Note: the PDK is modified. The flow below ran on IHP SG13G2 with a modified .lib file, in which the cells' delays, pin capacitances and power were randomly rescaled. The results are therefore not those of the original IHP SG13G2. The other PDK files (.lef, .gds, wire RC) are unchanged.

File: config.mk
export PLATFORM = ihp-sg13g2
export DESIGN_NAME = ps2_scancode_ctrl
export DESIGN_NICKNAME = d
export VERILOG_FILES = /design/src/rtl/ps2_scancode_ctrl.sv
export SDC_FILE = /design/constraint.sdc
export NUM_CORES = 1
export LEC_CHECK = 0
export BUFFER_PORTS_ARGS = -buffer_cell sg13g2_buf_2
export CORE_ASPECT_RATIO = 1.25
export CORE_MARGIN = 25
export CORE_UTILIZATION = 45
export CTS_BUF_LIST = sg13g2_buf_16
export DETAILED_ROUTE_END_ITERATION = 8
export LIB_FILES = /design/modified/sg13g2_stdcell_typ_1p20V_25C.lib
export PLACE_DENSITY = 0.6
export SLEW_MARGIN = 20
export SYNTH_ARGS = -nofsm -noshare
export SYNTH_HDL_FRONTEND = slang
export SYNTH_SLANG_ARGS = --single-unit
File: constraint.sdc
create_clock -name clk -period 3.8 [get_ports clk]
set_input_delay 0.95 -clock clk [delete_from_list [all_inputs] [get_ports clk]]
set_output_delay 0.95 -clock clk [all_outputs]
set_load 0.02 [all_outputs]
File: src/rtl/ps2_scancode_ctrl.sv
// PS/2 Set-2 scan-code sequencer: strips E0/F0/E1 prefixes, tracks modifiers, queues key events.
// Latency: a byte strobed in cycle N appears at the FIFO head in N+1 when the FIFO was empty.
// Backpressure: valid/ready FIFO pop; a push into a full FIFO drops the event and sets overflow (PS2_REPEAT_FILTER_EN suppresses repeats).
module ps2_scancode_ctrl #(
    parameter int DEPTH   = 8,
    parameter int TIMEOUT = 65535
) (
    input  logic       clk,
    input  logic       rst_n,
    input  logic [7:0] byte_in,
    input  logic       byte_valid,
    output logic       ev_valid,
    input  logic       ev_ready,
    output logic [7:0] ev_code,
    output logic       ev_ext,
    output logic       ev_break,
    output logic       ev_pause,
    output logic [3:0] mods,
    output logic       overflow,
    output logic       proto_err,
    input  logic       clear
);
    localparam int AW = $clog2(DEPTH);
    localparam int TW = $clog2(TIMEOUT + 1);

    typedef enum logic [2:0] {S_IDLE, S_EXT, S_BRK, S_EXT_BRK, S_SKIP} state_t;

    typedef struct packed {
        logic       pause;
        logic       brk;
        logic       ext;
        logic [7:0] code;
    } ev_t;

    state_t        state, state_nxt;
    logic [2:0]    skip_cnt, skip_nxt;
    logic [TW-1:0] timer;
    logic          emit, perr, push;
    ev_t           em;
    logic [3:0]    mods_nxt;
    logic          is_pfx, is_ign;

    assign is_pfx = (byte_in == 8'hE0) || (byte_in == 8'hF0) || (byte_in == 8'hE1);
    assign is_ign = (byte_in == 8'h00) || (byte_in == 8'hAA) || (byte_in == 8'hEE) ||
                    (byte_in == 8'hFA) || (byte_in == 8'hFE) || (byte_in == 8'hFF);

    always_comb begin
        state_nxt = state;
        skip_nxt  = skip_cnt;
        emit      = 1'b0;
        perr      = 1'b0;
        em        = '{pause: 1'b0, brk: 1'b0, ext: 1'b0, code: byte_in};
        if (byte_valid) begin
            case (state)
                S_IDLE: begin
                    if (byte_in == 8'hE0)      state_nxt = S_EXT;
                    else if (byte_in == 8'hF0) state_nxt = S_BRK;
                    else if (byte_in == 8'hE1) begin
                        state_nxt = S_SKIP;
                        skip_nxt  = 3'd7;
                    end
                    else if (!is_ign)          emit = 1'b1;
                end
                S_EXT: begin
                    if (byte_in == 8'hF0) state_nxt = S_EXT_BRK;
                    else begin
                        state_nxt = S_IDLE;
                        if (is_pfx) perr = 1'b1;
                        else begin
                            emit   = 1'b1;
                            em.ext = 1'b1;
                        end
                    end
                end
                S_BRK, S_EXT_BRK: begin
                    state_nxt = S_IDLE;
                    if (is_pfx) perr = 1'b1;
                    else begin
                        emit   = 1'b1;
                        em.brk = 1'b1;
                        em.ext = (state == S_EXT_BRK);
                    end
                end
                S_SKIP: begin
                    skip_nxt = skip_cnt - 3'd1;
                    if (skip_cnt == 3'd1) begin
                        state_nxt = S_IDLE;
                        emit      = 1'b1;
                        em.pause  = 1'b1;
                        em.code   = 8'hE1;
                    end
                end
                default: state_nxt = S_IDLE;
            endcase
        end else if (state != S_IDLE && timer == TW'(TIMEOUT)) begin
            perr      = 1'b1;
            state_nxt = S_IDLE;
        end
    end

    // Modifiers follow every decoded make/break, whether or not the FIFO has room.
    always_comb begin
        mods_nxt = mods;
        if (emit && !em.pause) begin
            if (em.code == 8'h12 && !em.ext) mods_nxt[0] = !em.brk;
            if (em.code == 8'h59 && !em.ext) mods_nxt[1] = !em.brk;
            if (em.code == 8'h14)            mods_nxt[2] = !em.brk;
            if (em.code == 8'h11)            mods_nxt[3] = !em.brk;
        end
    end

`ifdef PS2_REPEAT_FILTER_EN
    logic       held_vld;
    logic [7:0] held_code;
    logic       held_ext;
    logic       held_match, suppress;

    assign held_match = held_vld && (held_code == em.code) && (held_ext == em.ext);
    assign suppress   = emit && !em.pause && !em.brk && held_match;
    assign push       = emit && !suppress;

    always_ff @(posedge clk or negedge rst_n) begin
        if (!rst_n) begin
            held_vld  <= 1'b0;
            held_code <= 8'h00;
            held_ext  <= 1'b0;
        end else if (emit && !em.pause) begin
            if (!em.brk) begin
                held_vld  <= 1'b1;
                held_code <= em.code;
                held_ext  <= em.ext;
            end else if (held_match) begin
                held_vld <= 1'b0;
            end
        end
    end
`else
    assign push = emit;
`endif

    // FIFO: extra pointer MSB distinguishes full from empty.
    ev_t           mem [DEPTH];
    logic [AW:0]   wr_ptr, rd_ptr;
    logic          full, empty, do_pop, do_push;

    assign empty   = (wr_ptr == rd_ptr);
    assign full    = (wr_ptr[AW] != rd_ptr[AW]) && (wr_ptr[AW-1:0] == rd_ptr[AW-1:0]);
    assign do_pop  = ev_valid && ev_ready;
    assign do_push = push && (!full || do_pop);

    assign ev_valid = !empty;
    assign ev_code  = mem[rd_ptr[AW-1:0]].code;
    assign ev_ext   = mem[rd_ptr[AW-1:0]].ext;
    assign ev_break = mem[rd_ptr[AW-1:0]].brk;
    assign ev_pause = mem[rd_ptr[AW-1:0]].pause;

    always_ff @(posedge clk or negedge rst_n) begin
        if (!rst_n) begin
            state     <= S_IDLE;
            skip_cnt  <= 3'd0;
            timer     <= '0;
            mods      <= 4'h0;
            overflow  <= 1'b0;
            proto_err <= 1'b0;
            wr_ptr    <= '0;
            rd_ptr    <= '0;
            for (int i = 0; i < DEPTH; i++) mem[i] <= '0;
        end else begin
            state    <= state_nxt;
            skip_cnt <= skip_nxt;
            mods     <= mods_nxt;
            if (byte_valid || state == S_IDLE) timer <= '0;
            else                               timer <= timer + TW'(1);
            if (push && !do_push) overflow <= 1'b1;
            else if (clear)       overflow <= 1'b0;
            if (perr)             proto_err <= 1'b1;
            else if (clear)       proto_err <= 1'b0;
            if (do_push) begin
                mem[wr_ptr[AW-1:0]] <= em;
                wr_ptr <= wr_ptr + (AW+1)'(1);
            end
            if (do_pop) rd_ptr <= rd_ptr + (AW+1)'(1);
        end
    end
endmodule

File: ihp-sg13g2_excerpts/config.mk
# Some lines of ihp-sg13g2/config.mk
# The design's config.mk overrides what is set with ?=.
export DONT_USE_CELLS += \
sg13g2_lgcp_1 \
sg13g2_sighold \
sg13g2_slgcp_1 \
sg13g2_dfrbp_2
export MIN_ROUTING_LAYER    ?= Metal2
export MAX_ROUTING_LAYER    ?= Metal5
File: ihp-sg13g2_excerpts/tech.lef
# Some lines of ihp-sg13g2/lef/sg13g2_tech.lef
LAYER Metal1
  TYPE ROUTING ;
  DIRECTION HORIZONTAL ;
  PITCH 0.42 ;
  WIDTH 0.16 ;
END Metal1
LAYER Metal2
  TYPE ROUTING ;
  DIRECTION VERTICAL ;
  PITCH 0.48 ;
  WIDTH 0.20 ;
END Metal2
LAYER Metal3
  TYPE ROUTING ;
  DIRECTION HORIZONTAL ;
  PITCH 0.42 ;
  WIDTH 0.20 ;
END Metal3
LAYER Metal4
  TYPE ROUTING ;
  DIRECTION VERTICAL ;
  PITCH 0.48 ;
  WIDTH 0.20 ;
END Metal4
LAYER Metal5
  TYPE ROUTING ;
  DIRECTION HORIZONTAL ;
  PITCH 0.42 ;
  WIDTH 0.20 ;
END Metal5
# Some lines of ihp-sg13g2/lef/sg13g2_stdcell.lef
SITE CoreSite
  CLASS CORE ;
  SIZE 0.48 BY 3.78 ;
END CoreSite
File: ihp-sg13g2_excerpts/setRC.tcl
# Some lines of ihp-sg13g2/setRC.tcl
# kohm/um and pF/um, for estimates until the routed wires are extracted.
set_layer_rc -layer Metal2 -resistance 2.53519E-03 -capacitance 1.69121E-04
set_layer_rc -layer Metal3 -resistance 1.54329E-03 -capacitance 1.82832E-04
set_layer_rc -layer Metal4 -resistance 6.31424E-04 -capacitance 1.66454E-04
set_layer_rc -layer Metal5 -resistance 6.84051E-04 -capacitance 8.57431E-05
set_wire_rc -signal -resistance 2.07259E-03 -capacitance 1.73072E-04
set_wire_rc -clock -resistance 2.48603E-03 -capacitance 1.44812E-04
File: ihp-sg13g2_excerpts/modified/cells.lib
/* modified .lib: these are not the original PDK's values */
/* Excerpt of the modified library that the flow read. Cells: for some kinds of gate, the type with
   the most instances after synthesis of run 1. Some cells of the worst setup path after layout of
   run 1 are included. Some of that path's arcs have their delay table, with only the index points
   near the path's slews and loads. Where several tables fit an arc's edges, the slowest sets its
   delay; tables that set no delay on this path are left out. Further tables are examples, with
   their first few index points only. Other cells, attributes and tables are omitted. */
/* /design/modified/sg13g2_stdcell_typ_1p20V_25C.lib (modified) */
library (sg13g2_stdcell_typ_1p20V_25C) {
  delay_model : table_lookup;
  capacitive_load_unit (1,pf);
  leakage_power_unit : "1pW";
  time_unit : "1ns";
  voltage_unit : "1V";
  input_threshold_pct_fall : 50;
  input_threshold_pct_rise : 50;
  nom_voltage : 1.2;
  output_threshold_pct_fall : 50;
  output_threshold_pct_rise : 50;
  slew_lower_threshold_pct_fall : 20;
  slew_lower_threshold_pct_rise : 20;
  slew_upper_threshold_pct_fall : 80;
  slew_upper_threshold_pct_rise : 80;
  power_lut_template (POWER_7x7ds1) {
    variable_1 : input_transition_time;
    variable_2 : total_output_net_capacitance;
  }
  lu_table_template (TIMING_DELAY_7x7ds1) {
    variable_1 : input_net_transition;
    variable_2 : total_output_net_capacitance;
  }
  power_lut_template (passive_POWER_7x1ds1) {
    variable_1 : input_transition_time;
  }
  cell (sg13g2_a21oi_1) {
    area : 9.072;
    cell_leakage_power : 57.2385;
    pin (Y) {
      direction : "output";
      function : "!((A1*A2)+B1)";
      max_capacitance : 0.3;
      timing () {
        related_pin : "A1";
        timing_sense : negative_unate;
        timing_type : combinational;
        cell_rise (TIMING_DELAY_7x7ds1) {
          index_1 ("0.0186, 0.0966");
          index_2 ("0.001, 0.0234, 0.039");
          values ( \
            "0.0914749, 0.348471, 0.524035", \
            "0.141663, 0.411766, 0.588157" \
          );
        }
      }
    }
    pin (A1) {
      direction : "input";
      capacitance : 0.00340573;
      rise_capacitance : 0.00337409;
      fall_capacitance : 0.00343737;
    }
    pin (A2) {
      direction : "input";
      capacitance : 0.00344592;
      rise_capacitance : 0.00349828;
      fall_capacitance : 0.00339357;
    }
    pin (B1) {
      direction : "input";
      capacitance : 0.00325247;
      rise_capacitance : 0.00333214;
      fall_capacitance : 0.0031728;
    }
  }
  cell (sg13g2_and2_1) {
    area : 9.072;
    cell_leakage_power : 77.0616;
    pin (X) {
      direction : "output";
      function : "(A*B)";
      max_capacitance : 0.3;
      timing () {
        related_pin : "A";
        timing_sense : positive_unate;
        timing_type : combinational;
        cell_rise (TIMING_DELAY_7x7ds1) {
          index_1 ("0.0186, 0.0966, 0.174");
          index_2 ("0.001, 0.0234, 0.039");
          values ( \
            "0.0954684, 0.194518, 0.25745", \
            "0.141822, 0.242273, 0.305096", \
            "0.17224, 0.273881, 0.337029" \
          );
        }
      }
    }
    pin (A) {
      direction : "input";
      capacitance : 0.00241543;
      rise_capacitance : 0.00241715;
      fall_capacitance : 0.0024137;
    }
    pin (B) {
      direction : "input";
      capacitance : 0.00240931;
      rise_capacitance : 0.00246002;
      fall_capacitance : 0.0023586;
    }
  }
  cell (sg13g2_buf_1) {
    area : 7.2576;
    cell_leakage_power : 90.4599;
    pin (X) {
      direction : "output";
      function : "A";
      max_capacitance : 0.3;
    }
    pin (A) {
      direction : "input";
      capacitance : 0.00174281;
      rise_capacitance : 0.0017654;
      fall_capacitance : 0.00172022;
    }
  }
  cell (sg13g2_buf_2) {
    area : 9.072;
    pin (X) {
      direction : "output";
      function : "A";
      max_capacitance : 0.6;
      timing () {
        related_pin : "A";
        timing_sense : positive_unate;
        timing_type : combinational;
        cell_rise (TIMING_DELAY_7x7ds1) {
          index_1 ("0.174, 0.3294, 0.6408");
          index_2 ("0.078, 0.1296");
          values ( \
            "0.398162, 0.520545", \
            "0.46374, 0.58541", \
            "0.561626, 0.682079" \
          );
        }
        cell_fall (TIMING_DELAY_7x7ds1) {
          index_1 ("0.0186, 0.0966, 0.174");
          index_2 ("0.001, 0.0468");
          values ( \
            "0.103781, 0.208366", \
            "0.165459, 0.272253", \
            "0.206009, 0.316042" \
          );
        }
      }
    }
    pin (A) {
      direction : "input";
      capacitance : 0.00201683;
      rise_capacitance : 0.00205051;
      fall_capacitance : 0.00198315;
    }
  }
  cell (sg13g2_dfrbpq_1) {
    area : 48.9888;
    cell_leakage_power : 188.891;
    pin (Q) {
      direction : "output";
      function : "IQ";
      max_capacitance : 0.3;
      timing () {
        related_pin : "CLK";
        timing_sense : non_unate;
        timing_type : rising_edge;
        cell_rise (TIMING_DELAY_7x7ds1) {
          index_1 ("0.0186, 0.0966, 0.174");
          index_2 ("0.0648, 0.108");
          values ( \
            "0.474806, 0.64336", \
            "0.528251, 0.696916", \
            "0.564243, 0.732856" \
          );
        }
      }
    }
    pin (CLK) {
      direction : "input";
      capacitance : 0.00216035;
      rise_capacitance : 0.00231609;
      fall_capacitance : 0.00197865;
      internal_power () {
        rise_power (passive_POWER_7x1ds1) {
          index_1 ("0.0186, 0.0966");
          values ( \
            "0.00751182, 0.00724914" \
          );
        }
      }
    }
    pin (D) {
      direction : "input";
      capacitance : 0.0011073;
      rise_capacitance : 0.00109943;
      fall_capacitance : 0.00111518;
    }
    pin (RESET_B) {
      direction : "input";
      capacitance : 0.00396759;
      rise_capacitance : 0.00397534;
      fall_capacitance : 0.00396114;
    }
    ff (IQ,IQN) {
      clear : "RESET_B'";
      clocked_on : "CLK";
      next_state : "D";
    }
  }
  cell (sg13g2_inv_1) {
    area : 5.4432;
    cell_leakage_power : 23.9412;
    pin (Y) {
      direction : "output";
      function : "!(A)";
      max_capacitance : 0.3;
      timing () {
        related_pin : "A";
        timing_sense : negative_unate;
        timing_type : combinational;
        cell_rise (TIMING_DELAY_7x7ds1) {
          index_1 ("0.0186, 0.0966, 0.174");
          index_2 ("0.001, 0.0234, 0.039");
          values ( \
            "0.0292019, 0.120554, 0.181955", \
            "0.0565634, 0.180878, 0.244726", \
            "0.0702322, 0.228663, 0.299957" \
          );
        }
      }
    }
    pin (A) {
      direction : "input";
      capacitance : 0.00260938;
      rise_capacitance : 0.00265647;
      fall_capacitance : 0.0025623;
    }
  }
  cell (sg13g2_mux2_1) {
    area : 18.144;
    cell_leakage_power : 125.633;
    pin (X) {
      direction : "output";
      function : "(!S*A0)+(S*A1)";
      max_capacitance : 0.3;
      timing () {
        related_pin : "A0";
        timing_sense : positive_unate;
        timing_type : combinational;
        cell_fall (TIMING_DELAY_7x7ds1) {
          index_1 ("0.0966, 0.174");
          index_2 ("0.001, 0.0234");
          values ( \
            "0.240824, 0.382048", \
            "0.285588, 0.431054" \
          );
        }
      }
      internal_power () {
        related_pin : "S";
        rise_power (POWER_7x7ds1) {
          index_1 ("0.0186, 0.0966");
          index_2 ("0.001, 0.0234");
          values ( \
            "0.00635374, 0.00662016", \
            "0.0062898, 0.00654271" \
          );
        }
      }
    }
    pin (A0) {
      direction : "input";
      capacitance : 0.00289177;
      rise_capacitance : 0.00293593;
      fall_capacitance : 0.0028476;
    }
    pin (A1) {
      direction : "input";
      capacitance : 0.00299999;
      rise_capacitance : 0.00304398;
      fall_capacitance : 0.00295601;
    }
    pin (S) {
      direction : "input";
      capacitance : 0.00525232;
      rise_capacitance : 0.00530045;
      fall_capacitance : 0.00520419;
    }
  }
  cell (sg13g2_mux4_1) {
    area : 38.1024;
    pin (X) {
      direction : "output";
      function : "(A0*(!S0*!S1))+(A1*(S0*!S1))+(A2*(!S0*S1))+(A3*(S0*S1))";
      max_capacitance : 0.3;
      timing () {
        related_pin : "S0";
        timing_sense : negative_unate;
        timing_type : combinational;
        when : "(A2 * !A3 * S1)";
        cell_fall (TIMING_DELAY_7x7ds1) {
          index_1 ("0.174, 0.3294, 0.6408");
          index_2 ("0.001, 0.0234");
          values ( \
            "0.485611, 0.636548", \
            "0.555106, 0.705686", \
            "0.65893, 0.810011" \
          );
        }
      }
    }
    pin (A0) {
      direction : "input";
      capacitance : 0.0028937;
      rise_capacitance : 0.00293892;
      fall_capacitance : 0.00284848;
    }
    pin (A1) {
      direction : "input";
      capacitance : 0.00287013;
      rise_capacitance : 0.00291257;
      fall_capacitance : 0.0028277;
    }
    pin (A2) {
      direction : "input";
      capacitance : 0.00289229;
      rise_capacitance : 0.00293571;
      fall_capacitance : 0.00284887;
    }
    pin (A3) {
      direction : "input";
      capacitance : 0.00295652;
      rise_capacitance : 0.00299873;
      fall_capacitance : 0.00291431;
    }
    pin (S0) {
      direction : "input";
      capacitance : 0.00857873;
      rise_capacitance : 0.0102239;
      fall_capacitance : 0.00693358;
    }
    pin (S1) {
      direction : "input";
      capacitance : 0.00521877;
      rise_capacitance : 0.00527623;
      fall_capacitance : 0.00516131;
    }
  }
  cell (sg13g2_nand3_1) {
    area : 9.072;
    cell_leakage_power : 68.876;
    pin (Y) {
      direction : "output";
      function : "!(A*B*C)";
      max_capacitance : 0.3;
      timing () {
        related_pin : "A";
        timing_sense : negative_unate;
        timing_type : combinational;
        cell_rise (TIMING_DELAY_7x7ds1) {
          index_1 ("0.0186, 0.0966");
          index_2 ("0.001, 0.0234");
          values ( \
            "0.0473944, 0.165366", \
            "0.0911943, 0.244881" \
          );
        }
      }
    }
    pin (A) {
      direction : "input";
      capacitance : 0.00279338;
      rise_capacitance : 0.00282827;
      fall_capacitance : 0.00275849;
    }
    pin (B) {
      direction : "input";
      capacitance : 0.00291921;
      rise_capacitance : 0.00302146;
      fall_capacitance : 0.00281695;
    }
    pin (C) {
      direction : "input";
      capacitance : 0.00288979;
      rise_capacitance : 0.00300724;
      fall_capacitance : 0.00277235;
    }
  }
  cell (sg13g2_nor2_1) {
    area : 7.2576;
    cell_leakage_power : 54.7295;
    pin (Y) {
      direction : "output";
      function : "!(A+B)";
      max_capacitance : 0.3;
      timing () {
        related_pin : "A";
        timing_sense : negative_unate;
        timing_type : combinational;
        cell_rise (TIMING_DELAY_7x7ds1) {
          index_1 ("0.0186, 0.0966, 0.174");
          index_2 ("0.001, 0.0234");
          values ( \
            "0.0562102, 0.231709", \
            "0.0879182, 0.273414", \
            "0.105147, 0.309803" \
          );
        }
      }
      internal_power () {
        related_pin : "B";
        rise_power (POWER_7x7ds1) {
          index_1 ("0.0186, 0.0966");
          index_2 ("0.001, 0.0234, 0.039");
          values ( \
            "0.00178203, 0.00211535, 0.00211735", \
            "0.00171549, 0.00191327, 0.00194161" \
          );
        }
      }
    }
    pin (A) {
      direction : "input";
      capacitance : 0.00340556;
      rise_capacitance : 0.00337364;
      fall_capacitance : 0.00343748;
    }
    pin (B) {
      direction : "input";
      capacitance : 0.00326935;
      rise_capacitance : 0.0033519;
      fall_capacitance : 0.00318678;
    }
  }
  cell (sg13g2_o21ai_1) {
    area : 9.072;
    cell_leakage_power : 59.5208;
    pin (Y) {
      direction : "output";
      function : "!((A1+A2)*B1)";
      max_capacitance : 0.3;
      timing () {
        related_pin : "A1";
        timing_sense : negative_unate;
        timing_type : combinational;
        cell_rise (TIMING_DELAY_7x7ds1) {
          index_1 ("0.0186, 0.0966, 0.174");
          index_2 ("0.001, 0.0234");
          values ( \
            "0.0922413, 0.308605", \
            "0.131581, 0.353324", \
            "0.15716, 0.391596" \
          );
        }
      }
    }
    pin (A1) {
      direction : "input";
      capacitance : 0.0030344;
      rise_capacitance : 0.00311776;
      fall_capacitance : 0.00295103;
    }
    pin (A2) {
      direction : "input";
      capacitance : 0.00300654;
      rise_capacitance : 0.00317479;
      fall_capacitance : 0.00283829;
    }
    pin (B1) {
      direction : "input";
      capacitance : 0.00288867;
      rise_capacitance : 0.00296966;
      fall_capacitance : 0.00280768;
    }
  }
  cell (sg13g2_or2_2) {
    area : 10.8864;
    cell_leakage_power : 131.133;
    pin (X) {
      direction : "output";
      function : "(A+B)";
      max_capacitance : 0.6;
      timing () {
        related_pin : "A";
        timing_sense : positive_unate;
        timing_type : combinational;
        cell_rise (TIMING_DELAY_7x7ds1) {
          index_1 ("0.0186, 0.0966, 0.174");
          index_2 ("0.001, 0.0468");
          values ( \
            "0.106524, 0.221099", \
            "0.172995, 0.2888", \
            "0.218403, 0.337637" \
          );
        }
      }
    }
    pin (A) {
      direction : "input";
      capacitance : 0.00211224;
      rise_capacitance : 0.00210216;
      fall_capacitance : 0.00212233;
    }
    pin (B) {
      direction : "input";
      capacitance : 0.00196392;
      rise_capacitance : 0.00200899;
      fall_capacitance : 0.00191885;
    }
  }
  cell (sg13g2_xnor2_1) {
    area : 14.5152;
    cell_leakage_power : 155.814;
    pin (Y) {
      direction : "output";
      function : "!(A^B)";
      max_capacitance : 0.3;
      timing () {
        related_pin : "A";
        timing_sense : non_unate;
        timing_type : combinational;
        cell_rise (TIMING_DELAY_7x7ds1) {
          index_1 ("0.0186, 0.0966, 0.174");
          index_2 ("0.001, 0.0234");
          values ( \
            "0.0685391, 0.234883", \
            "0.103242, 0.275415", \
            "0.124799, 0.310422" \
          );
        }
      }
    }
    pin (A) {
      direction : "input";
      capacitance : 0.0053407;
      rise_capacitance : 0.00537223;
      fall_capacitance : 0.00530917;
    }
    pin (B) {
      direction : "input";
      capacitance : 0.00483389;
      rise_capacitance : 0.00485413;
      fall_capacitance : 0.00481366;
    }
  }
}
# results with the modified .lib
; Yosys cells after proc, flatten, opt, wreduce, memory -nomap -nowiden
; Index checks and enable logic that the tools add are counted.
; W data, S select, Z words.
[word_totals]
regBits = 124
input_bits = 13
out_inout_bits = 18
[op_classes]
addsub = 4
order_cmp = 3
eq_ne = 26
n_mux = 43
bitwise_logic = 2
reduce_logical = 38
[ops]
columns = operator, count
row1 = $bwmux W88, 1
row2 = $eq A8 B8 Y1 const B, 8
row3 = $mux W11, 4
row4 = $bmux W11 S3, 1
row5 = $demux W11 S3, 1
row6 = $mux W3, 9
row7 = $eq A8 B5 Y1 const B, 3
row8 = $mux W1, 17
row9 = $add A16 B1 Y16 const B, 1
row10 = $eq A16 B16 Y1 const B, 1
row11 = $mux W16, 1
row12 = $mux W8, 2
row13 = $logic_and A1 B1 Y1, 9
row14 = $logic_or A1 B1 Y1, 9
row15 = $pmux W3 S3, 1
row16 = $add A4 B1 Y4 const B, 2
row17 = $eq A8 B7 Y1 const B, 1
row18 = $ge A4 B4 Y1 const B, 2
row19 = $logic_not A8 Y1, 1
row20 = $not A3 Y4, 2
row21 = $reduce_and A2 Y1, 4
row22 = $reduce_bool A2 Y1, 4
row23 = $eq A3 B1 Y1 const B, 2
row24 = $eq A3 B2 Y1 const B, 2
row25 = other kinds (19), 28

; Longest topological paths before layout
; Gate-level depths: netlist of run 1.
[depth]
word_depth = 16
depth_mapped = 11
ltp_nobuf = 6

; Worst setup path before layout of run 1
; OpenSTA, ideal clock, no wires.
[synth_timing]
path_type = input-to-reg
start = input byte_in[2]
end = register mem[31] (netlist bit)
setup_ns = 0.188
arrival_time_ns = 3.098
slack_ns = 0.514
cell_stages = 9
n_path_buf = 3
cell_sequence = buf_16 nand2b_2 nor4_2 o21ai_1 a22oi_1 buf_8 nand3b_1 buf_8 mux2_1
[synth_via]
elab_chain_cells = 13
elab_cells_between_ends = 29
cone_classes = eq/ne: 8 / mux: 12 / reduce/logical: 9
[synth_lines]
columns = element, line_no
row1 = start: declaration, 10  ; input logic [7:0] byte_in,
row2 = $eq A8 B8 Y1 / $logic_not A8 Y1 (equally long branches), 44  ; assign is_ign = (byte_in == 8'h00) || (byte_in == 8'hAA) || (byte_in == 8'hEE) ||
row3 = $logic_or A1 B1 Y1 (3 in series), 44
row4 = $logic_or A1 B1 Y1 (2 in series), 45  ; (byte_in == 8'hFA) || (byte_in == 8'hFE) || (byte_in == 8'hFF);
row5 = $mux W1, 62  ; else if (!is_ign) emit = 1'b1;
row6 = $mux W1, 58  ; else if (byte_in == 8'hE1) begin
row7 = $mux W1, 57  ; else if (byte_in == 8'hF0) state_nxt = S_BRK;
row8 = $mux W1, 56  ; if (byte_in == 8'hE0) state_nxt = S_EXT;
row9 = $pmux W1 S4, 54  ; case (state)
row10 = $mux W1, 53  ; if (byte_valid) begin
row11 = $logic_and A1 B1 Y1, 149  ; assign do_push = push && (!full || do_pop);
row12 = end signal: indexed assignment, 179  ; mem[wr_ptr[AW-1:0]] <= em;
row13 = end: declaration, 142  ; ev_t mem [DEPTH];
; Several ways; a longest one is shown, not always the timed one.
; A chain may end at the register's enable or synchronous reset.

; Final worst setup path of run 1
[layout_timing]
start = register rd_ptr[0]
end = output ev_pause
[layout_via]
elab_chain_cells = 4
[layout_lines]
columns = element, line_no
row1 = start: declaration, 143  ; logic [AW:0] wr_ptr, rd_ptr;
row2 = start signal: assignment, 182  ; if (do_pop) rd_ptr <= rd_ptr + (AW+1)'(1);
row3 = $not A3 Y4 (not written as such), 155  ; assign ev_pause = mem[rd_ptr[AW-1:0]].pause;
row4 = $bmux W11 S3, 155
row5 = $mux W11 (not written as such) (2 in series), 155
row6 = end: declaration, 17  ; output logic ev_pause,
; No other way between the ends. The select of a mux whose other input is x is not followed.

; Cells and area after synthesis of run 1, for the excerpt's cell types
[synth_cells_by_type]
columns = cell, count, area_um2
row1 = dfrbpq_1, 124, 6074.6
row2 = mux2_1, 102, 1850.7
row3 = nor2_1, 31, 225.0
row4 = mux4_1, 22, 838.3
row5 = buf_1, 20, 145.2
row6 = xnor2_1, 14, 203.2
row7 = nand3_1, 14, 127.0
row8 = o21ai_1, 10, 90.7
row9 = inv_1, 9, 49.0
row10 = and2_1, 8, 72.6
row11 = or2_2, 6, 65.3
row12 = a21oi_1, 5, 45.4
row13 = buf_2, 4, 36.3
row14 = other types (25), 121, 1676.4
row15 = all cells, 490, 11499.6

; Slew, load and delay along the final worst setup path of run 1
; Extracted parasitics: loads include the wires, and delays are computed at the effective capacitance, not at the whole load.
[layout_launch]
path_type = reg-to-output
launch_clk_at_ns = 0.4860
[layout_path_arcs]
columns = cell, arc, edge_in_out, wire_delay_in_ns, in_slew_ns, fanout, load_pF, arc_delay_ns
row1 = dfrbpq_1, CLK to Q, rise to rise, 0.0000, 0.0320, 6, 0.0678, 0.4941
row2 = buf_2, A to X, rise to rise, 0.0029, 0.3923, 7, 0.0908, 0.5118
row3 = mux4_1, S0 to X, rise to fall, 0.0010, 0.3265, 1, 0.0057, 0.5857
row4 = mux2_1, A0 to X, fall to fall, 0.0001, 0.1025, 1, 0.0094, 0.2975
row5 = buf_2, A to X, fall to fall, 0.0002, 0.1001, 1, 0.0233, 0.2192
[layout_capture]
arrival_time_ns = 2.5988
required_ns = 2.8500
slack_ns = 0.2512

# results with the modified .lib
==> summary.md, run 1 <==
| Metric | Value |
|---|---|
| Maximum clock frequency | `roughly 280 MHz` |
| Register bit total from synthesis | `124` |
| CTS Buffer Depth | `3` |
| Global-route wire length before repair | `~31 mm` |
| DR iter-0 viols | `190` |
| Startpoint kind of the worst setup timing path | `flip-flop` |
| Inst Count DP | `533` |
| Maximum level of the CTS H-tree | `5` |
| Worst slew pin tran | `a little under 700 ps` |
| DRC errors left | `0` |
| Starting utilization of the core area | `46.5%` |
| Total power of the final layout | `5.18 mW` |
| I/O pin count | `31` |
| Clock latency at the later pin of the worst-skew pair | `490 ps` |
| Number of max-fanout violations in the final report | `1` |
| Crit path time final | `3550 ps` |
| Final clock period utilization by the worst path | `93.4%` |
| Capture endpoint of the worst hold path | `rd_ptr[3]$_DFFE_PN0P_` |
| GR Util All Layers | `6.21%` |
| Initial antenna violation count | `0` |
| CTS resizes | `0` |
| Filler cells | `1249` |
| IR Drop Worst-Case VDD | `4230 µV` |
| Clk_skew | `about 6 ps` |
| Worst R2R Start | `rd_ptr[0]$_DFFE_PN0P_` |
| Average via count per standard cell | `6.73` |
| Antenna diode count | `0` |
| Ratio of total power to cell area | `378 mW/mm²` |
| Hold Fails Final Rpt | `0` |
| Average wire per standard cell | `33.5 µm` |
| Total Nets Final | `597` |
| Share of the yosys chip area belonging to registers | `52.8%` |
| Die width | `approximately 190 µm` |
| Area used by sequential logic in the layout | `between 0.006 and 0.007 mm²` |
| Post-synthesis average cell area | `23.5 µm²` |
| Height of the die | `between 200 and 250 µm` |
| Pre-antenna DRT Iters | `4` |
| Area of the multi-input gates | `0.00453 mm²` |
| Share of total power in the clock network | `between 40% and 50%` |
| Final Max Tran Viols | `0` |
| Sw Ratio | `21.7%` |
| Hold Path Depth | `1` |
| TritonCTS Sinks | `124` |
| Num CTS Buffers | `49` |
| Via total after detailed routing | `3943` |
| Synth Cell Area | `0.0115 mm²` |
| Path class of the lowest-slack min-delay path | `reg2reg` |
| Type of element capturing the critical path | `primary output` |
| Static leakage | `415 nW` |
| Final weighted congestion in routability-driven placement | `0.493` |
| Power share of the sequential group | `~34%` |
| Number of global-route vias before repair | `4323` |
| Finished Layout Cells | `about 590` |
| Switching power | `1.13 mW` |
| Maximum fanout count along the critical path | `7` |
| Fraction of final layout cells with drive strength greater than 1 | `18.4%` |
| Most common cell after layout, fill and taps aside | `dfrbpq_1` |
| Inserted tap cell count | `0` |
| Buffers added on ports | `30` |
| Synthesized net count | `~500` |
| Status | `finished with violations` |
| Cell count of the worst reg-to-reg path | `6` |
| Floorplan row count | `46` |
| Synthesis warning total | `1` |
| Combinational Power Share | `between 10% and 20%` |
| Clock root buffer | `buf_16` |
| Flop2flop setup slack | `~630 ps` |
| Leading cell types in the layout, fill and taps excluded | `dfrbpq_1, mux2_1, buf_1, buf_16, buf_2` |
| Worst hold slack across all endpoints | `418 ps` |
| Number of cells produced by synthesis | `490` |
| Post-detailed-route count of antenna-violating nets | `0` |
| Area delta synth->final | `19.0%` |
| Internal power | `just over 4 mW` |
| Launch point of the worst hold path | `rd_ptr[3]$_DFFE_PN0P_` |
| Violations in the final reports | `max-fanout violations` |
| Detailed placement HPWL | `13.9 mm` |
| Post-CTS Hold Fix Bufs | `0` |
| FF-to-FF End | `mem[47]$_DFFE_PN0P_` |
| Normalized max-slew margin | `about 72%` |
| Worst Path Required | `~2900 ps` |
| Signal arrival time at the worst endpoint | `between 2000 and 3000 ps` |
| Area of the placeable core | `0.0247 mm²` |
| Maximum Capacitance Violations | `0` |
| Worst-path clk slew | `30 ps` |
| CTS tree | `done` |
| RSZ-0062 raised after global routing | `false` |
| Total of endpoints with negative setup slack in the final report | `0` |
| Yosys cell types | `38` |
| Type of the worst setup path | `reg2out` |
| Pin count of the biggest net entering global routing | `17` |
| Total wire length | `between 15 and 20 mm` |
| GRT Residual Overflow | `0` |
| Prevailing post-synth register cell | `dfrbpq_1` |
| Area of the die | `between 0.04 and 0.05 mm²` |
| Number of post-CTS setup repair buffers | `0` |
-- per-stage QoR --
stage,util [%],setup TNS (ps),instance area [µm²],worst slack [ps]
CTS,55.4,0,13700,19.2
detailed placement,46.3,-149,11400,-38.2
floorplan,-,0,11500,514
global route,55.4,0,13700,86.2
global placement,46.3,0,11400,9.27
finish,55.4,0,13700,251
-- per-layer routing --
layer | routed length [µm] | part of all wire (%) | GRT usage [%] | vias to the layer above
Metal5 | 0 | 0 | 0 | -
Metal4 | 276 | 1.4 | 0.101 | 0
Metal3 | 8720 | 44 | 9.93 | 44
Metal2 | 10700 | 54 | 15.4 | 1861
Metal1 | - | - | - | 2038
-- worst max path at each step --
| stage | start | to | cells past startpoint |
|---|---|---|---|
| after floorplan | byte_in[2] | mem[31]$_DFFE_PN0P_ | 9 |
| after global placement | byte_in[2] | mem[31]$_DFFE_PN0P_ | 8 |
| after detailed placement | byte_in[2] | mem[31]$_DFFE_PN0P_ | 8 |
| after CTS | rd_ptr[0]$_DFFE_PN0P_ | ev_break | 5 |
| after global routing | rd_ptr[0]$_DFFE_PN0P_ | ev_pause | 4 |
| final | rd_ptr[0]$_DFFE_PN0P_ | ev_pause | 4 |
-- cells in the mapped netlist (10+ instances only) --
library cell	count	share of area [%]
buf_1	20	1.3
buf_4	10	1.3
buf_8	16	3.3
dfrbpq_1	124	53
mux2_1	102	16
mux4_1	22	7.3
nand2_1	14	0.88
nand2b_1	10	0.79
nand3_1	14	1.1
nor2_1	31	2.0
o21ai_1	10	0.79
xnor2_1	14	1.8
xor2_1	12	1.5
-- power groups by stage --
stage               Sequential [mW]  Clock (mW)  Combinational, mW
floorplan                      1.67           0              0.832
global placement               1.76           0              0.989
detailed placement             1.76           0               1.00
CTS                            1.75        2.45               1.01
global route                   1.78        2.52               1.09
finish                         1.75        2.43              0.999
-- layout make-up --
type / instances / share of cell area [%]
inverter: 10 / 0.411
timing repair buffer: 96 / 5.74
multi-input combinational: 303 / 33.1
clock buffer: 49 / 16.2
clock inverter: 4 / 0.159
sequential: 124 / 44.4
-- sequential cells by signal, indices dropped and copies added (netlist names) --
name	cells
rd_ptr	4
wr_ptr	4
skip_cnt	3
timer	16
mods	4
mem	88
proto_err	1
overflow	1
state	3
-- critical path, stage by stage (launching register included) --
cell and delay, ps:
dfrbpq_1 490, buf_2 510, mux4_1 590, mux2_1 300, buf_2 220
-- cell families after synthesis --
kind of cell	Yosys count	synth area share (%)
compound gates	21	1.80
simple gates	131	10.7
flops	124	52.8
mux	125	23.6
xor+xnor	26	3.28
buf+inv	63	7.79
No activity file was read; power rests on OpenSTA's default activity.
==> inputs of run 2 (changes only) <==
Settings changed: CORE_MARGIN 25 to 20, SETUP_SLACK_MARGIN set to 0.5.
# results with the modified .lib
==> run 2 against run 1 <==
  * The flow still finishes with violations (max-fanout violations)
  * Critical path depth rose by 1
  * Sequential cell count unchanged
  * Critical endpoint is now ev_ext
  * Cell area grew 0.36%
  * Combinational power hardly changed
  * Core utilization is essentially flat
  * Routed wire length down 0.84%
==> summary.md, run 2 (same netlist as run 1, synthesis figures left out) <==
| Metric | Value |
|---|---|
| Status | `finished with violations` |
| Violations in the final reports | `max-fanout violations` |
| Worst slew pin tran | `527 ps (-166 ps)` |
| Area of the die | `0.0400 mm² (-9.3%)` |
| Die width | `183 µm (-5.2%)` |
| Inst Count DP | `528 (-0.94%)` |
| Design Area, Final | `0.0137 mm² (+0.36%)` |
| Cell type group with the largest total delay on the critical path | `multiplexers` |
| I/O pin count | `31 (unchanged)` |
| Total Nets Final | `597 (unchanged)` |
| Hold Fails Final Rpt | `0 (unchanged)` |
| Signal arrival time at the worst endpoint | `2160 ps (-440 ps)` |
| GRT Residual Overflow | `0 (unchanged)` |
| Cell count of the worst reg-to-reg path | `7 (+1)` |
| TritonCTS Sinks | `124 (unchanged)` |
| Number of max-fanout violations in the final report | `1 (unchanged)` |
| Average wire per standard cell | `33.3 µm (-0.84%)` |
| Post-Route Utilization | `55.4% (about the same)` |
| Global-route wire length before repair | `30.8 mm (+0.73%)` |
| Clock root buffer | `buf_16` |
| Clk_skew | `11.8 ps (+5.88 ps)` |
| Critical Path Slowest Stage Cell | `mux4_1` |
| Fraction of final layout cells with drive strength greater than 1 | `20.6% (+2.2 points)` |
| Area of the placeable core | `0.0248 mm² (+0.34%)` |
| Worst slack at placement | `78.4 ps (+117 ps)` |
| Total power of the final layout | `5.19 mW (+0.14%)` |
| Maximum clock frequency | `322 MHz (+14%)` |
| RSZ-0062 raised after global routing | `false` |
| Count of cell instances traversed by the critical path | `5 (+1)` |
| Registers with the highest flip-flop counts | `mem x88, timer x16` |
| DR iter-0 viols | `147 (-23%)` |
| Final weighted congestion in routability-driven placement | `0.495 (+0.51%)` |
| Detailed placement HPWL | `13.9 mm (-0.52%)` |
| Buffers added on ports | `30 (unchanged)` |
| Average via count per standard cell | `6.69 (-0.58%)` |
| Static leakage | `422 nW (+1.6%)` |
| Pre-antenna DRT Iters | `4 (unchanged)` |
| Hold Path Depth | `1 (unchanged)` |
| Maximum fanout count along the critical path | `5 (-2)` |
| Initial antenna violation count | `0 (unchanged)` |
| Type of element capturing the critical path | `primary output` |
| Starting utilization of the core area | `46.4% (-0.16 points)` |
| Setup tns final | `0 ps (unchanged)` |
| CP max stage delay | `490 ps (-100 ps)` |
| Inserted tap cell count | `0 (unchanged)` |
| Path class of the lowest-slack min-delay path | `reg2reg` |
| Area used by sequential logic in the layout | `0.00608 mm² (about the same)` |
| Number of global-route vias before repair | `4355 (+0.74%)` |
| CTS tree | `done` |
| Ordered list of cells on the worst path | `buf_8 > buf_4 > mux4_1 > mux2_1 > buf_2` |
| Max FFs per register | `88 (unchanged)` |
| Placed inst area | `0.0114 mm² (-0.25%)` |
| Biggest register | `mem` |
| Clock latency at the later pin of the worst-skew pair | `490 ps (about the same)` |
| Final clock period utilization by the worst path | `81.8% (-12 points)` |
| Worst Path Required | `2850 ps (about the same)` |
| Antenna diode count | `0 (unchanged)` |
| WP buf/inv | `3 (+1)` |
| Worst hold slack across all endpoints | `401 ps (-17.5 ps)` |
| CTS Buffer Depth | `3 (unchanged)` |
| Total of endpoints with negative setup slack in the final report | `0 (unchanged)` |
| GR Util All Layers | `6.80% (+0.59 points)` |
| Finished Layout Cells | `586 (unchanged)` |
| IR Drop Worst-Case VDD | `4520 µV (+6.8%)` |
| Startpoint kind of the worst setup timing path | `flip-flop` |
| Filler cells | `1217 (-2.6%)` |
| Pin count of the biggest net entering global routing | `17 (unchanged)` |
| Leading cell types in the layout, fill and taps excluded | `dfrbpq_1, mux2_1, buf_16, buf_2, buf_1` |
| Height of the die | `219 µm (-4.4%)` |
| Area of the multi-input gates | `0.00453 mm² (unchanged)` |
| Crit path time final | `3110 ps (-440 ps)` |
| Normalized max-slew margin | `79.0% (+6.6 points)` |
| Maximum Capacitance Violations | `0 (unchanged)` |
| Ratio of total power to cell area | `378 mW/mm² (-0.22%)` |
| Final Max Tran Viols | `0 (unchanged)` |
| Worst-case setup margin in the final layout | `692 ps (+440 ps)` |
| Post-detailed-route count of antenna-violating nets | `0 (unchanged)` |
| Worst-path clk slew | `30 ps (about the same)` |
| Via total after detailed routing | `3920 (-0.58%)` |
| Floorplan row count | `46 (unchanged)` |
| Total wire length | `19.5 mm (-0.84%)` |
| Type of the worst setup path | `reg2out` |
| Num CTS Buffers | `49 (unchanged)` |
| Most common cell after layout, fill and taps aside | `dfrbpq_1` |
| Area delta synth->final | `19.5%` |
| DRC errors left | `0 (unchanged)` |
| Maximum level of the CTS H-tree | `5 (unchanged)` |
==> run 2: area by class of cell <==
cell class              count  share of cell area (%)
inverters                  10                   0.409
repair buffers             96                    6.05
multi-input cells         303                    33.0
clock inverters             4                   0.158
clock buffers              49                    16.2
flip-flops and latches    124                    44.2
==> run 2: repair_timing <==
action                                  CTS  global route
setup buffers                             4             1
hold buffers                              0             0
pin swaps                                 0             1
endpoints found under the setup margin   10            39
gates resized for setup                  10             2
==> run 2: final timing paths <==
check	endpoint	slack (ps)	startpoint
max in group asynchronous	mem[7]$_DFFE_PN0P_	1870	rst_n
min in group asynchronous	mem[46]$_DFFE_PN0P_	840	rst_n
worst max register to register	mem[63]$_DFFE_PN0P_	840	rd_ptr[2]$_DFFE_PN0P_
worst min-delay path	rd_ptr[3]$_DFFE_PN0P_	400	rd_ptr[3]$_DFFE_PN0P_
worst min register to register	rd_ptr[3]$_DFFE_PN0P_	400	rd_ptr[3]$_DFFE_PN0P_
worst max-delay path	ev_ext	690	rd_ptr[0]$_DFFE_PN0P_
==> run 2: power breakdown <==
part	switching (mW)	internal (mW)
sequential	0.179	1.57
clock	0.492	1.93
combinational	0.444	0.569
total	1.12	4.07
==> run 2: routing by layer <==
metal | vias up | global-route usage (%) | wire [µm]
Metal1 | 2025 | - | -
Metal2 | 1852 | 17.6 | 10700
Metal3 | 43 | 10.4 | 8420
Metal4 | 0 | 0.0558 | 360
Metal5 | - | 0 | 0
==> inputs of run 3 (changes only) <==
Clock period 3.8 ns to 2.89 ns, I/O delays scaled along.
# results with the modified .lib
==> run 3 against run 2 <==
  * Largest cell class unchanged
  * Die area unchanged
  * Routed wire length grew 3.1%
  * First-iteration DRC count up 6.8%
  * The run still ends with max-fanout violations unresolved
  * Largest power group unchanged
  * Critical path type unchanged
  * Global-route usage rose by 0.11 points
  * Register-to-register slack lost 530 ps
  * Critical path depth fell by 1
  * Non-clock buffer count up 47
  * Final cell count is 8.0% higher
  * Cell area is 8.0% higher
  * Clock skew down 3.0 ps
  * Sequential share of layout area fell by 3.3 points
  * Worst setup slack got worse by 580 ps
  * Critical endpoint is now ev_code[7]
==> summary.md, run 3 (same netlist as run 1, synthesis figures left out) <==
| Metric | Value |
|---|---|
| Ratio of total power to cell area | `478 mW/mm² (+26%)` |
| Final weighted congestion in routability-driven placement | `0.499 (+0.81%)` |
| Setup tns final | `0 ps (unchanged)` |
| Launch point of the worst hold path | `wr_ptr[3]$_DFFE_PN0P_` |
| Metal2 wire length | `11.6 mm (+7.9%)` |
| Detailed placement HPWL | `14.4 mm (+3.7%)` |
| Power share of the sequential group | `32.3% (-1.4 points)` |
| Switching power | `1.52 mW (+36%)` |
| Registers with the highest flip-flop counts | `mem x88, timer x16` |
| Share of total power in the clock network | `45.2% (-1.6 points)` |
| GR Util All Layers | `6.91% (+0.11 points)` |
| Status | `finished with violations` |
| Die width | `183 µm (unchanged)` |
| Average via count per standard cell | `6.51 (-2.7%)` |
| Buffers added on ports | `30 (unchanged)` |
| Pre-antenna DRT Iters | `4 (unchanged)` |
| Number of max-fanout violations in the final report | `1 (unchanged)` |
| Worst hold slack across all endpoints | `417 ps (+16.5 ps)` |
| Fraction of final layout cells with drive strength greater than 1 | `25.1% (+4.5 points)` |
| Antenna diode count | `0 (unchanged)` |
| DR iter-0 viols | `157 (+6.8%)` |
| Global-route wire length before repair | `31.5 mm (+2.4%)` |
| Average wire per standard cell | `31.7 µm (-4.6%)` |
| Signal arrival time at the worst endpoint | `2050 ps (-110 ps)` |
| Post-Route Utilization | `59.9% (+4.5 points)` |
| Clk_skew | `8.84 ps (-2.97 ps)` |
| Path class of the lowest-slack min-delay path | `reg2reg` |
| IR Drop Worst-Case VDD | `22000 µV (+390%)` |
| Leading cell types in the layout, fill and taps excluded | `dfrbpq_1, mux2_1, buf_1, buf_16, buf_8` |
| Num CTS Buffers | `49 (unchanged)` |
| Worst-path clk slew | `30 ps (about the same)` |
| Cell count of the worst reg-to-reg path | `8 (+1)` |
| Capture endpoint of the worst hold path | `wr_ptr[3]$_DFFE_PN0P_` |
| Worst Path Required | `2170 ps (-680 ps)` |
| Area of the placeable core | `0.0248 mm² (unchanged)` |
| Hold Path Depth | `1 (unchanged)` |
| FF-to-FF End | `mem[52]$_DFFE_PN0P_` |
| Internal power | `5.57 mW (+37%)` |
| RSZ-0062 raised after global routing | `true` |
| Via total after detailed routing | `4120 (+5.1%)` |
| Final Max Tran Viols | `0 (unchanged)` |
| Maximum fanout count along the critical path | `6 (+1)` |
| Total Nets Final | `644 (+7.9%)` |
| Total of endpoints with negative setup slack in the final report | `0 (unchanged)` |
| Violations in the final reports | `max-fanout violations` |
| Maximum clock frequency | `361 MHz` |
| Post-detailed-route count of antenna-violating nets | `0 (unchanged)` |
| Area delta synth->final | `29.1%` |
| Filler cells | `1143 (-6.1%)` |
| CTS tree | `done` |
| Type of the worst setup path | `reg2out` |
| Clock latency at the later pin of the worst-skew pair | `490 ps (about the same)` |
| Total wire length | `20.1 mm (+3.1%)` |
| Floorplan row count | `46 (unchanged)` |
| Metal4 layer wire length in the routed design | `374 µm (+3.9%)` |
| Max FFs per register | `88 (unchanged)` |
| Placed inst area | `0.0117 mm² (+2.3%)` |
| GRT Residual Overflow | `0 (unchanged)` |
| Maximum Capacitance Violations | `0 (unchanged)` |
| Starting utilization of the core area | `46.4% (unchanged)` |
| Clock root buffer | `buf_16` |
| Initial antenna violation count | `0 (unchanged)` |
| DRC errors left | `0 (unchanged)` |
| Worst slew pin tran | `449 ps (-78.0 ps)` |
| Inserted tap cell count | `0 (unchanged)` |
| Type of element capturing the critical path | `primary output` |
| Flop2flop setup slack | `310 ps (-530 ps)` |
| TritonCTS Sinks | `124 (unchanged)` |
| Hold Fails Final Rpt | `0 (unchanged)` |
| Crit path time final | `2770 ps` |
| Static leakage | `411 nW (-2.5%)` |
| Normalized max-slew margin | `82.1% (+3.1 points)` |
| Number of global-route vias before repair | `4455 (+2.3%)` |
| Height of the die | `219 µm (unchanged)` |
| Design Area, Final | `0.0148 mm² (+8.0%)` |
| Biggest register | `mem` |
| Sum of Metal3 wire segment lengths after detailed routing | `8.16 mm (-3.1%)` |
| Sw Ratio | `21.4% (-0.11 points)` |
| Most common cell after layout, fill and taps aside | `dfrbpq_1` |
| CTS Buffer Depth | `3 (unchanged)` |
| Final clock period utilization by the worst path | `96.0%` |
| I/O pin count | `31 (unchanged)` |
| Pin count of the biggest net entering global routing | `17 (unchanged)` |
| Worst R2R Start | `rd_ptr[0]$_DFFE_PN0P_` |
| Maximum level of the CTS H-tree | `5 (unchanged)` |
| Area of the die | `0.0400 mm² (unchanged)` |
| Combinational Power Share | `22.4% (+2.9 points)` |
| Startpoint kind of the worst setup timing path | `flip-flop` |
-- run 3: stage by stage --
| step | setup slack (ps) | cells | power [mW] |
|---|---|---|---|
| 6_report | 116 | 633 | 7.09 |
| 5_1_grt | 30.4 | 633 | 7.36 |
| 4_1_cts | 107 | 623 | 7.07 |
| 3_5_place_dp | -393 | 561 | 3.64 |
| 3_3_place_gp | -309 | 561 | 3.61 |
| 2_1_floorplan | -89.1 | 490 | 3.34 |
-- run 3: routing by layer --
| metal | track usage, % | vias up | share of wire [%] |
|---|---|---|---|
| Metal3 | 10.4 | 69 | 41 |
| Metal1 | - | 2123 | - |
| Metal5 | 0 | - | 0 |
| Metal2 | 17.9 | 1928 | 57 |
| Metal4 | 0.201 | 0 | 1.9 |
-- run 3: how the worst max path moves through the flow --
stage / slack (ps) / startpoint / cells after the start / endpoint
floorplan: -90 / byte_in[1] / 9 / mem[31]$_DFFE_PN0P_
global placement: -310 / byte_in[1] / 9 / mem[30]$_DFFE_PN0P_
detailed placement: -390 / byte_in[6] / 10 / mem[84]$_DFFE_PN0P_
CTS: 110 / rd_ptr[0]$_DFFE_PN0P_ / 4 / ev_break
global route: 30 / rd_ptr[0]$_DFFE_PN0P_ / 4 / ev_code[2]
finish: 120 / rd_ptr[0]$_DFFE_PN0P_ / 4 / ev_code[7]
-- run 3: power groups by stage --
stage | sequential, mW | combinational, mW | clock (mW)
6_report | 2.29 | 1.59 | 3.21
5_1_grt | 2.34 | 1.71 | 3.31
4_1_cts | 2.30 | 1.55 | 3.22
3_5_place_dp | 2.30 | 1.34 | 0
3_3_place_gp | 2.29 | 1.33 | 0
2_1_floorplan | 2.19 | 1.15 | 0
-- run 3: final cells by class --
class / instances / area [µm²] / share of cell area [%]
clock buffers: 49 / 2220 / 15.0
repair buffers: 143 / 1860 / 12.5
multi-input cells: 303 / 4600 / 31.0
flip-flops and latches: 124 / 6080 / 41.0
inverters: 10 / 56.2 / 0.379
clock inverters: 4 / 21.8 / 0.147
-- run 3: what timing repair did --
item,4_1_cts,5_1_grt
hold buffers,0,0
setup buffers,9,10
pin swaps,15,13
gates cloned,0,0
setup endpoints to repair,107,108
resized for setup,83,19
-- run 3: worst max-delay path, stage by stage (launching register included) --
cell	delay, ps
dfrbpq_2	360
buf_8	230
mux4_1	450
mux2_1	300
buf_2	220
